[src/rtl/probe_window_scheduler.sv]
// Differential-fuzzing capture window sequencer for a DUT/variant core pair.
// Tracks enqueue divergence to end-marker commit and arbitrates probe writes.
module probe_window_scheduler #(
  parameter int          NUM_REQ = 4,
  parameter int          DATA_W  = 64,
  parameter logic [31:0] MARKER  = 32'h00302013,
  parameter int          TIMEOUT = 4096
) (
  input  logic                      clock,
  input  logic                      reset,
  input  logic                      dut_enq_valid,
  input  logic [31:0]               dut_enq_inst,
  input  logic                      vnt_enq_valid,
  input  logic [31:0]               vnt_enq_inst,
  input  logic                      dut_cmt_valid,
  input  logic [31:0]               dut_cmt_inst,
  input  logic                      vnt_cmt_valid,
  input  logic [31:0]               vnt_cmt_inst,
  input  logic [NUM_REQ-1:0]        req_valid,
  input  logic [NUM_REQ*DATA_W-1:0] req_data,
  output logic [NUM_REQ-1:0]        req_ready,
  output logic                      pb_wen,
  output logic [DATA_W-1:0]         pb_write,
  output logic [1:0]                state,
  output logic                      done,
  output logic                      timed_out
);

  localparam int IW = (NUM_REQ > 1) ? $clog2(NUM_REQ) : 1;
  localparam int TW = $clog2(TIMEOUT) + 1;

  localparam logic [1:0] S_SYNC = 2'd0;
  localparam logic [1:0] S_DIV  = 2'd1;
  localparam logic [1:0] S_DONE = 2'd2;

  logic          dut_done;
  logic          vnt_done;
  logic [TW-1:0] timer;
  logic [IW-1:0] rr_ptr;

  logic          diverge;
  logic          dut_hit;
  logic          vnt_hit;
  logic          dut_fin;
  logic          vnt_fin;
  logic          core_fin;
  logic          time_up;

  logic              arb_en;
  logic              gnt_any;
  logic [IW-1:0]     gnt_idx;
  logic [DATA_W-1:0] sel_data;

  // Idle slots on both sides compare equal regardless of inst.
  assign diverge = (dut_enq_valid != vnt_enq_valid) ||
                   (dut_enq_valid && vnt_enq_valid &&
                    (dut_enq_inst != vnt_enq_inst));

  assign dut_hit  = dut_cmt_valid && (dut_cmt_inst == MARKER);
  assign vnt_hit  = vnt_cmt_valid && (vnt_cmt_inst == MARKER);
  assign dut_fin  = dut_done | dut_hit;
  assign vnt_fin  = vnt_done | vnt_hit;
  assign core_fin = dut_fin & vnt_fin;
  assign time_up  = (timer == TW'(TIMEOUT - 1));

  assign arb_en = (state != S_DONE);

  // Rotating search starting just past the last winner.
  always_comb begin
    int            j;
    logic [IW-1:0] cand;
    gnt_any = 1'b0;
    gnt_idx = rr_ptr;
    j       = 0;
    cand    = '0;
    for (int k = 1; k <= NUM_REQ; k++) begin
      j    = (int'(rr_ptr) + k) % NUM_REQ;
      cand = IW'(j);
      if (!gnt_any && req_valid[cand]) begin
        gnt_any = 1'b1;
        gnt_idx = cand;
      end
    end
    if (!arb_en) begin
      gnt_any = 1'b0;
    end
  end

  always_comb begin
    req_ready = '0;
    if (gnt_any) begin
      req_ready[gnt_idx] = 1'b1;
    end
  end

  always_comb begin
    sel_data = '0;
    for (int i = 0; i < NUM_REQ; i++) begin
      if (gnt_idx == IW'(i)) begin
        sel_data = req_data[i*DATA_W +: DATA_W];
      end
    end
  end

  always_ff @(posedge clock) begin
    if (reset) begin
      rr_ptr   <= IW'(NUM_REQ - 1);
      pb_wen   <= 1'b0;
      pb_write <= '0;
    end else begin
      pb_wen <= gnt_any;
      if (gnt_any) begin
        rr_ptr   <= gnt_idx;
        pb_write <= sel_data;
      end
    end
  end

  always_ff @(posedge clock) begin
    if (reset) begin
      state     <= S_SYNC;
      done      <= 1'b0;
      timed_out <= 1'b0;
      dut_done  <= 1'b0;
      vnt_done  <= 1'b0;
      timer     <= '0;
    end else begin
      done <= 1'b0;
      unique case (state)
        S_SYNC: begin
          if (diverge) begin
            state <= S_DIV;
            timer <= '0;
          end
        end
        S_DIV: begin
          dut_done <= dut_fin;
          vnt_done <= vnt_fin;
          timer    <= timer + 1'b1;
          // A marker pair landing on the last timer cycle still wins.
          if (core_fin) begin
            state <= S_DONE;
            done  <= 1'b1;
          end else if (time_up) begin
            state     <= S_DONE;
            done      <= 1'b1;
            timed_out <= 1'b1;
          end
        end
        default: begin
        end
      endcase
    end
  end

endmodule
[config.mk]
export PLATFORM = ihp-sg13g2
export DESIGN_NAME = probe_window_scheduler
export DESIGN_NICKNAME = d
export VERILOG_FILES = /design/src/rtl/probe_window_scheduler.sv
export SDC_FILE = /design/constraint.sdc
export NUM_CORES = 1
export LEC_CHECK = 0
export BUFFER_PORTS_ARGS = -buffer_cell sg13g2_buf_4
export CAP_MARGIN = 5
export CORE_UTILIZATION = 48
export CTS_BUF_LIST = sg13g2_buf_4 sg13g2_buf_8
export DETAILED_ROUTE_END_ITERATION = 8
export PLACE_DENSITY = 0.89
export SYNTH_ARGS = -nofsm -noshare
export SYNTH_HDL_FRONTEND = slang
export SYNTH_SLANG_ARGS = --single-unit
[constraint.sdc]
create_clock -name clock -period 3.1 [get_ports clock]
set_clock_uncertainty 0.2 [all_clocks]
set_input_delay 0.465 -clock clock [delete_from_list [all_inputs] [get_ports clock]]
set_output_delay 0.465 -clock clock [all_outputs]
set_load 0.05 [all_outputs]
[ihp-sg13g2_excerpts/config.mk]
# Some lines of ihp-sg13g2/config.mk
# A value set with ?= is a default, which the design's own settings replace.
export DONT_USE_CELLS += \
sg13g2_lgcp_1 \
sg13g2_sighold \
sg13g2_slgcp_1 \
sg13g2_dfrbp_2
export IO_PLACER_V ?= Metal2
export IO_PLACER_H ?= Metal3
export MIN_ROUTING_LAYER    ?= Metal2
export MAX_ROUTING_LAYER    ?= Metal5
[ihp-sg13g2_excerpts/tech.lef]
# Some lines of ihp-sg13g2/lef/sg13g2_tech.lef
LAYER Metal2
  TYPE ROUTING ;
  DIRECTION VERTICAL ;
  PITCH 0.48 ;
  WIDTH 0.20 ;
END Metal2
LAYER Metal3
  TYPE ROUTING ;
  DIRECTION HORIZONTAL ;
  PITCH 0.42 ;
  WIDTH 0.20 ;
END Metal3
LAYER Metal4
  TYPE ROUTING ;
  DIRECTION VERTICAL ;
  PITCH 0.48 ;
  WIDTH 0.20 ;
END Metal4
LAYER Metal5
  TYPE ROUTING ;
  DIRECTION HORIZONTAL ;
  PITCH 0.42 ;
  WIDTH 0.20 ;
END Metal5
# Some lines of ihp-sg13g2/lef/sg13g2_stdcell.lef
SITE CoreSite
  CLASS CORE ;
  SIZE 0.48 BY 3.78 ;
END CoreSite
[ihp-sg13g2_excerpts/setRC.tcl]
# Some lines of ihp-sg13g2/setRC.tcl
# kohm/um and pF/um, for estimates until the routed wires are extracted.
set_layer_rc -layer Metal2 -resistance 2.53519E-03 -capacitance 1.69121E-04
set_layer_rc -layer Metal3 -resistance 1.54329E-03 -capacitance 1.82832E-04
set_layer_rc -layer Metal4 -resistance 6.31424E-04 -capacitance 1.66454E-04
set_layer_rc -layer Metal5 -resistance 6.84051E-04 -capacitance 8.57431E-05
set_wire_rc -signal -resistance 2.07259E-03 -capacitance 1.73072E-04
set_wire_rc -clock -resistance 2.48603E-03 -capacitance 1.44812E-04
[ihp-sg13g2_excerpts/cells.lib]
/* Parts of the Liberty data used for synthesis and timing (excerpt, values as in the source). It
   holds, for a selection of cell families, the type with the most total area after synthesis of the
   first run. Some cells of the worst setup path after layout of the first run are included. Delay
   tables are given for some arcs of that path, cut to the rows and columns near its slews and
   loads. Of an arc's conditions, only those that set its delay on the path are kept. Everything
   else is left out. */
/* ihp-sg13g2/lib/sg13g2_stdcell_typ_1p20V_25C.lib */
library (sg13g2_stdcell_typ_1p20V_25C) {
  delay_model : table_lookup;
  capacitive_load_unit (1,pf);
  leakage_power_unit : "1pW";
  time_unit : "1ns";
  voltage_unit : "1V";
  input_threshold_pct_fall : 50;
  input_threshold_pct_rise : 50;
  nom_temperature : 25;
  nom_voltage : 1.2;
  output_threshold_pct_fall : 50;
  output_threshold_pct_rise : 50;
  slew_lower_threshold_pct_fall : 20;
  slew_lower_threshold_pct_rise : 20;
  slew_upper_threshold_pct_fall : 80;
  slew_upper_threshold_pct_rise : 80;
  operating_conditions (sg13g2_stdcell_typ_1p20V_25C) {
    process : 1;
    temperature : 25;
    voltage : 1.2;
  }
  lu_table_template (TIMING_DELAY_7x7ds1) {
    variable_1 : input_net_transition;
    variable_2 : total_output_net_capacitance;
  }
  cell (sg13g2_a21o_1) {
    area : 12.7008;
    cell_leakage_power : 158.296;
    pin (X) {
      direction : "output";
      function : "((A1*A2)+B1)";
      timing () {
        related_pin : "A2";
        timing_sense : positive_unate;
        timing_type : combinational;
        when : "!B1";
        cell_fall (TIMING_DELAY_7x7ds1) {
          index_1 ("0.0186, 0.0966");
          index_2 ("0.001, 0.0234, 0.039");
          values ( \
            "0.100553, 0.165033, 0.201213", \
            "0.131804, 0.196942, 0.23306" \
          );
        }
      }
    }
    pin (A1) {
      direction : "input";
      capacitance : 0.00271758;
    }
    pin (A2) {
      direction : "input";
      capacitance : 0.00280734;
    }
    pin (B1) {
      direction : "input";
      capacitance : 0.00263163;
    }
  }
  cell (sg13g2_and2_1) {
    area : 9.072;
    cell_leakage_power : 137.61;
    pin (X) {
      direction : "output";
      function : "(A*B)";
    }
    pin (A) {
      direction : "input";
      capacitance : 0.00254256;
    }
    pin (B) {
      direction : "input";
      capacitance : 0.00253612;
    }
  }
  cell (sg13g2_buf_1) {
    area : 7.2576;
    pin (X) {
      direction : "output";
      function : "A";
      timing () {
        related_pin : "A";
        timing_sense : positive_unate;
        timing_type : combinational;
        cell_rise (TIMING_DELAY_7x7ds1) {
          index_1 ("0.0966, 0.174, 0.3294");
          index_2 ("0.0234, 0.039, 0.0648, 0.108");
          values ( \
            "0.149228, 0.192875, 0.26469, 0.385024", \
            "0.170779, 0.214343, 0.286279, 0.406452", \
            "0.202704, 0.246186, 0.317797, 0.437829" \
          );
        }
      }
    }
    pin (A) {
      direction : "input";
      capacitance : 0.00226339;
    }
  }
  cell (sg13g2_buf_4) {
    area : 14.5152;
    pin (X) {
      direction : "output";
      function : "A";
      timing () {
        related_pin : "A";
        timing_sense : positive_unate;
        timing_type : combinational;
        cell_rise (TIMING_DELAY_7x7ds1) {
          index_1 ("0.0186, 0.0966");
          index_2 ("0.001, 0.0936");
          values ( \
            "0.0708627, 0.146472", \
            "0.112562, 0.189354" \
          );
        }
      }
    }
    pin (A) {
      direction : "input";
      capacitance : 0.00370215;
    }
  }
  cell (sg13g2_dfrbpq_1) {
    area : 48.9888;
    cell_leakage_power : 510.516;
    pin (Q) {
      direction : "output";
      function : "IQ";
    }
    pin (CLK) {
      direction : "input";
      capacitance : 0.00276968;
    }
    pin (D) {
      direction : "input";
      capacitance : 0.00141962;
    }
    pin (RESET_B) {
      direction : "input";
      capacitance : 0.00508666;
    }
    ff (IQ,IQN) {
      clear : "RESET_B'";
      clocked_on : "CLK";
      next_state : "D";
    }
  }
  cell (sg13g2_mux4_1) {
    area : 38.1024;
    cell_leakage_power : 464.975;
    pin (X) {
      direction : "output";
      function : "(A0*(!S0*!S1))+(A1*(S0*!S1))+(A2*(!S0*S1))+(A3*(S0*S1))";
      timing () {
        related_pin : "S1";
        timing_sense : negative_unate;
        timing_type : combinational;
        when : "(A1 * !A3 * S0)";
        cell_fall (TIMING_DELAY_7x7ds1) {
          index_1 ("0.0966, 0.174, 0.3294, 0.6408");
          index_2 ("0.001, 0.0234");
          values ( \
            "0.141587, 0.220567", \
            "0.163688, 0.241839", \
            "0.193455, 0.271671", \
            "0.236047, 0.31412" \
          );
        }
      }
    }
    pin (A0) {
      direction : "input";
      capacitance : 0.0027824;
    }
    pin (A1) {
      direction : "input";
      capacitance : 0.00275974;
    }
    pin (A2) {
      direction : "input";
      capacitance : 0.00278105;
    }
    pin (A3) {
      direction : "input";
      capacitance : 0.00284281;
    }
    pin (S0) {
      direction : "input";
      capacitance : 0.00824878;
    }
    pin (S1) {
      direction : "input";
      capacitance : 0.00501805;
    }
  }
  cell (sg13g2_nand3_1) {
    area : 9.072;
    pin (Y) {
      direction : "output";
      function : "!(A*B*C)";
      timing () {
        related_pin : "A";
        timing_sense : negative_unate;
        timing_type : combinational;
        cell_rise (TIMING_DELAY_7x7ds1) {
          index_1 ("0.0186, 0.0966");
          index_2 ("0.001, 0.0234, 0.039");
          values ( \
            "0.0256186, 0.0893872, 0.132626", \
            "0.0492942, 0.132368, 0.176997" \
          );
        }
      }
    }
    pin (A) {
      direction : "input";
      capacitance : 0.00287977;
    }
    pin (B) {
      direction : "input";
      capacitance : 0.00300949;
    }
    pin (C) {
      direction : "input";
      capacitance : 0.00297917;
    }
  }
  cell (sg13g2_nor2b_1) {
    area : 9.072;
    pin (Y) {
      direction : "output";
      function : "!(A+!B_N)";
      timing () {
        related_pin : "B_N";
        timing_sense : positive_unate;
        timing_type : combinational;
        cell_rise (TIMING_DELAY_7x7ds1) {
          index_1 ("0.0186, 0.0966");
          index_2 ("0.001, 0.0234, 0.039");
          values ( \
            "0.0718906, 0.203199, 0.292994", \
            "0.105429, 0.236985, 0.327056" \
          );
        }
      }
    }
    pin (A) {
      direction : "input";
      capacitance : 0.00292348;
    }
    pin (B_N) {
      direction : "input";
      capacitance : 0.00226593;
    }
  }
  cell (sg13g2_o21ai_1) {
    area : 9.072;
    pin (Y) {
      direction : "output";
      function : "!((A1+A2)*B1)";
      timing () {
        related_pin : "A1";
        timing_sense : negative_unate;
        timing_type : combinational;
        cell_fall (TIMING_DELAY_7x7ds1) {
          index_1 ("0.0966, 0.174");
          index_2 ("0.001, 0.0234");
          values ( \
            "0.0732122, 0.176555", \
            "0.089886, 0.206298" \
          );
        }
      }
    }
    pin (A1) {
      direction : "input";
      capacitance : 0.00337155;
    }
    pin (A2) {
      direction : "input";
      capacitance : 0.0033406;
    }
    pin (B1) {
      direction : "input";
      capacitance : 0.00320963;
    }
  }
  cell (sg13g2_xnor2_1) {
    area : 14.5152;
    cell_leakage_power : 194.767;
    pin (Y) {
      direction : "output";
      function : "!(A^B)";
    }
    pin (A) {
      direction : "input";
      capacitance : 0.00562179;
    }
    pin (B) {
      direction : "input";
      capacitance : 0.00508831;
    }
  }
}
== Cells and area after synthesis of the first run, for the excerpt's cell types ==
{| class="wikitable"
|+ Cells by type
! cell type !! number !! total area (um^2)
|-
| dfrbpq_1 || 86 || 4213.0
|-
| mux4_1 || 64 || 2438.6
|-
| a21o_1 || 67 || 851.0
|-
| and2_1 || 80 || 725.8
|-
| xnor2_1 || 21 || 304.8
|-
| buf_1 || 20 || 145.2
|-
| buf_4 || 10 || 145.2
|-
| o21ai_1 || 15 || 136.1
|-
| nand3_1 || 8 || 72.6
|-
| nor2b_1 || 3 || 27.2
|-
| other types (21) || 167 || 1679.8
|-
| all cells || 541 || 10739.1
|}

== Slew, load and delay along the final worst setup path of the first run ==
With extracted wires. A load is pins plus wire; the timer also models wire resistance, so a delay can differ from the table's value at that load.

* Path kind: input -> register
* Arrival at the input port: 0.4650 ns

{| class="wikitable"
|+ Arc by arc
! cell type !! timing arc !! edges !! input wire delay (ns) !! slew at the input (ns) !! load capacitance (pF) !! arc delay (ns)
|-
| buf_4 || A->X || rise->rise || 0.0000 || 0.0001 || 0.0200 || 0.0763
|-
| nor2b_1 || B_N->Y || rise->rise || 0.0002 || 0.0353 || 0.0135 || 0.1521
|-
| o21ai_1 || A1->Y || rise->fall || 0.0002 || 0.1302 || 0.0042 || 0.0959
|-
| nand3_1 || A->Y || fall->rise || 0.0000 || 0.0551 || 0.0330 || 0.1362
|-
| buf_1 || A->X || rise->rise || 0.0003 || 0.1492 || 0.0557 || 0.2532
|-
| buf_1 || A->X || rise->rise || 0.0011 || 0.2312 || 0.0309 || 0.2031
|-
| buf_1 || A->X || rise->rise || 0.0003 || 0.1324 || 0.0616 || 0.2649
|-
| mux4_1 || S1->X || rise->fall || 0.0010 || 0.2551 || 0.0089 || 0.2066
|-
| a21o_1 || A2->X || fall->fall || 0.0001 || 0.0586 || 0.0061 || 0.1313
|}

* Arrival time: 1.9878 ns
* Required time: 3.0145 ns
* Setup slack: 1.0267 ns

==> reports/qor.yml, run 1 <==
vdd_drop_max_uv: 4200
synth_area_mm2: 0.0107
grt_pass1_wl_um: 55000
cts_sinks: 86
grt-ovfl-total: 0
final_cell_mix: "466 x buf_4, 86 x dfrbpq_1, 86 x tiehi"
worstPathArrival_ns: 1.99
ys_types: 31
clk_pin_slew_ns: 0.03
clock_path_buffers: 2
synth-warning-count: 1
failed_checks: "fanout limit"
num_vias: 6283
hold_viol_final: 0
cts_buffers: 17
rsz0062_at_grt: "false"
crit_top_cell: "buf_1"
portBuffers: 466
dr.pass1.iters: 5
min_period_over_period_pct: 66.9
root_buffer: "buf_8"
finalCriticalPeriod_ns: 2.07
routed_via_density: 5.58
min_path_type: "reg2reg"
status: "finished with violations"
hpwl_um: 34400
final_antenna_net_count: 0
syn_to_final_growth_pct: 72.5
grt_util_all_layers_pct: 14.9
fin_nets: 1511
slew_viol_final: 0
critPathRequiredTime_ns: 3.01
syn_inst: 541
max_freq_mhz: 482
synth_ff_type: "dfrbpq_1"
drc: 0
std_cell_rows: 39
stdcell_area_mm2: 0.0185
clk_latency_ns: 0.23
drv_fanout: 1
grt_max_degree: 17
tapCellCount: 0
slowest_delay_ns: 0.26
routabilityCongestion: 0.656
setup-violations-final: 0
placed_area_mm2: 0.0181
rrSetupSlack_ns: 1.16
worstMarginPinSlew_ns: 0.506
initial_core_util_pct: 48.8
critPathKind: "in2reg"
fp.dieH_um: 185
p_leak_uw: 0.413
wl_um: 38700
final_common_cell: "buf_4"
slew_headroom_pct: 79.8
wl_per_cell_um: 34.4
stdcell_count: 1125
grt_pass1_vias: 6789
whs_ns: 0.100
ys_ff_latch: 86
slowest_stage: "buf_1"
cts_resized: 0
power_density_mw_per_mm2: 198
die_area_mm2: 0.0341
postCtsSetupRepairBufs: 0
cts_tree: "done"
critPathMaxFanout: 8
core_area_mm2: 0.0220
drt_iter0_markers: 436
tns_ns: 0
die_w_um: 185
ios: 467
cts.htree.levels: 4
critPathLaunchType: "input pin"
cts_hold_buf: 0
grt_antenna_before_repair: 0
drive_gt1_share_pct: 43.4
crit_chain: "buf_4 > nor2b_1 > o21ai_1 > nand3_1 > buf_1 > buf_1 > buf_1 > mux4_1 > a21o_1"
dp_cells: 1098
cap_viol_max_count: 0
ys_seq_area_share_pct: 39.2
synth_area_per_cell_um2: 19.9
n_antenna_cell: 0
worstSetupEndpointType: "flip-flop"
==> cell families (layout without fill, tap and decap cells) <==
kind of cell,Yosys count,in the layout,share of synthesized area (%)
AND/OR/NAND/NOR,185,185,16.3
buffers and inverters,58,557,4.66
multiplexers,65,65,22.9
flip-flops,86,86,39.2
XOR/XNOR,36,36,4.87
other,1,86,0.0676
AO/OA/AOI/OAI,110,110,12.0
==> report_power, final <==
part | switching [µW] | internal (µW) | total [µW]
combinational | 539 | 717 | 1260
sequential | 49.6 | 1660 | 1710
clock | 303 | 409 | 712
==> cell usage after synthesis (12+ instances only) <==
library cell | instances | area share, %
inv_1 | 12 | 0.61
nor2_1 | 16 | 1.1
dfrbpq_1 | 86 | 39
xor2_1 | 15 | 2.0
mux4_1 | 64 | 23
nor4_1 | 19 | 1.9
nand4_1 | 17 | 1.7
buf_2 | 16 | 1.4
and2_1 | 80 | 6.8
xnor2_1 | 21 | 2.8
buf_1 | 20 | 1.4
a21o_1 | 67 | 7.9
o21ai_1 | 15 | 1.3
a21oi_1 | 14 | 1.2
==> metrics by stage <==
step	worst slack [ns]	power [µW]	utilization (%)
3_5_place_dp	0.830	2970	82.1
5_1_grt	0.941	3790	84.2
2_1_floorplan	0.789	2430	-
4_1_cts	1.05	3680	84.2
6_report	1.03	3670	84.2
3_3_place_gp	0.897	2940	82.1
==> critical path: cells and delay by family <==
| kind | cells | cell delay, ns |
|---|---|---|
| buf+inv | 4 | 0.79 |
| mux | 1 | 0.21 |
| compound gates | 2 | 0.23 |
| simple gates | 2 | 0.29 |
==> flip-flops by register name, summed over array words and instances, names as in the netlist <==
register / flops
state: 2
timed_out: 1
rr_ptr: 2
pb_write: 64
vnt_done: 1
dut_done: 1
done: 1
pb_wen: 1
timer: 13
==> path summary, 6_finish.rpt <==
path	start	endpoint	depth (start not counted)
max reg2reg	rr_ptr[0]$_SDFFE_PP1P_	pb_write[7]$_SDFFE_PP0P_	8
min reg2reg	timed_out$_SDFFE_PP0P_	timed_out$_SDFFE_PP0P_	2
max	req_valid[3]	pb_write[7]$_SDFFE_PP0P_	9
min	timed_out$_SDFFE_PP0P_	timed_out$_SDFFE_PP0P_	2
==> cell type report <==
class	instances	area (µm²)
Clock buffer	17	401
Clock inverter	10	54.4
Fill cell	792	3480
Inverter	12	65.3
Multi-Input combinational cell	396	6020
Sequential cell	86	4210
Tie cell	86	624
Timing Repair Buffer	518	7150
==> per-layer routing <==
| layer | share of wire [%] | track usage [%] | vias to the layer above | routed length [µm] |
|---|---|---|---|---|
| Metal1 | - | - | 3230 | - |
| Metal2 | 51 | 36.5 | 2906 | 19900 |
| Metal3 | 46 | 24.0 | 145 | 17800 |
| Metal4 | 2.8 | 0.224 | 2 | 1090 |
| Metal5 | 0.015 | 0 | - | 6 |
No activity file was read; power rests on OpenSTA's default activity.
==> inputs of run 2 (changes only) <==
Settings changed: CORE_UTILIZATION 48 to 41, PLACE_DENSITY 0.89 to 0.81.
Clock period 3.1 ns to 1.9 ns, I/O delays scaled along.
==> reports/qor.yml, run 2 (synthesis gave the netlist of run 1 again) <==
status: "finished with violations"
failed_checks: "fanout limit"
worstMarginPinSlew_ns: 0.334
dp_cells: 1112
wl_per_cell_um: 32.8
die_area_mm2: 0.0387
power_density_mw_per_mm2: 320
clk_pin_slew_ns: 0.03
slew_headroom_pct: 86.7
finalCriticalPeriod_ns: 1.77
portBuffers: 466
final_antenna_net_count: 0
placed_area_mm2: 0.0183
worstPathArrival_ns: 1.29
min_period_over_period_pct: 93.3
hold_viol_final: 0
grt_util_all_layers_pct: 12.7
setup-violations-final: 0
final_common_cell: "buf_4"
routed_via_density: 5.26
n_antenna_cell: 0
rsz0062_at_grt: "false"
p_int_uw: 4590
cts_buffers: 17
tapCellCount: 0
worstSetupEndpointType: "primary output"
hpwl_um: 33700
fp.dieH_um: 197
clock_path_buffers: 2
drive_gt1_share_pct: 44.7
grt_pass1_vias: 6773
grt_antenna_before_repair: 0
regMostFlops: "pb_write"
dr.pass1.iters: 4
grt_pass1_wl_um: 53600
combPwrFrac_pct: 34.8
cts_tree: "done"
syn_to_final_growth_pct: 75.1
slew_viol_final: 0
grt-ovfl-total: 0
drc: 0
grt_max_degree: 17
clk_latency_ns: 0.23
switchingPower_uw: 1440
p_leak_uw: 0.612
drt_iter0_markers: 277
p_sw_share_pct: 23.9
drv_fanout: 1
wl_um: 37400
pwr-share-clk_pct: 19.1
stdcell_area_mm2: 0.0188
min_path_type: "in2reg"
num_vias: 6000
fill_cells: 1124
initial_core_util_pct: 41.9
vdd_drop_max_uv: 14600
seqPwrFrac_pct: 46.1
critPathKind: "reg2out"
largestRegisters: "pb_write (64), timer (13)"
std_cell_rows: 42
critPathRequiredTime_ns: 1.41
cts_sinks: 86
root_buffer: "buf_8"
final_cell_mix: "471 x buf_4, 86 x tiehi, 85 x dfrbpq_1"
die_w_um: 197
cap_viol_max_count: 0
critPathMaxFanout: 7
cts.htree.levels: 4
max_freq_mhz: 564
routabilityCongestion: 0.638
ios: 467
core_area_mm2: 0.0256
fin_nets: 1526
stdcell_count: 1140
critPathLaunchType: "flip-flop"
largest_reg_flops: 64
[run 2: power by group through the flow]
stage / sequential [µW] / clock (µW) / combinational, µW
after CTS: 2780 / 1180 / 2100
after floorplan: 3090 / 0 / 866
after detailed placement: 2800 / 0 / 2100
after global placement: 2790 / 0 / 2080
final: 2780 / 1150 / 2100
after global routing: 2790 / 1240 / 2190
[run 2: worst paths after layout]
path	startpoint	to	slack, ns	depth (start not counted)
max	rr_ptr[0]$_SDFFE_PP1P_	req_ready[2]	0.13	7
min	reset	rr_ptr[1]$_SDFFE_PP1P_	0.04	3
max reg2reg	rr_ptr[0]$_SDFFE_PP1P_	pb_write[56]$_SDFFE_PP0P_	0.23	7
min reg2reg	timed_out$_SDFFE_PP0P_	timed_out$_SDFFE_PP0P_	0.09	2
[run 2: critical path: stages (launching register included)]
cell,delay (ns)
dfrbpq_2,0.20
nand2b_1,0.09
a21o_1,0.10
nand3_1,0.15
buf_8,0.13
buf_1,0.09
nor3_1,0.13
buf_4,0.17
[run 2: final cells by class]
cell class / count / area, µm² / area share (%)
sequential: 86 / 4210 / 22.4
timing repair buffer: 533 / 7420 / 39.5
inverter: 12 / 65.3 / 0.347
clock inverter: 10 / 54.4 / 0.289
multi-input combinational: 396 / 6030 / 32.1
tie: 86 / 624 / 3.32
clock buffer: 17 / 401 / 2.13
[run 2: what timing repair did]
item	4_1_cts	5_1_grt
setup buffers	0	1
setup endpoints to repair	0	3
hold buffers	0	0
gates resized for setup	0	3
[run 2: routing by layer]
layer	track usage (%)	wire length (µm)
Metal5	0	0
Metal4	0.115	789
Metal3	21.9	18100
Metal2	29.4	18500
[run 2: through the flow]
stage          setup WS (ns)  utilization (%)  setup TNS (ns)  hold slack [ns]  power (µW)
6_report               0.128             73.5               0           0.0428        6030
3_5_place_dp          0.0956             71.6               0           0.0895        4900
5_1_grt               0.0267             73.5               0           0.0270        6230
2_1_floorplan        -0.0508                -          -0.102           0.0885        3960
3_3_place_gp           0.128             71.6               0           0.0845        4880
4_1_cts               0.0243             73.4               0           0.0228        6060
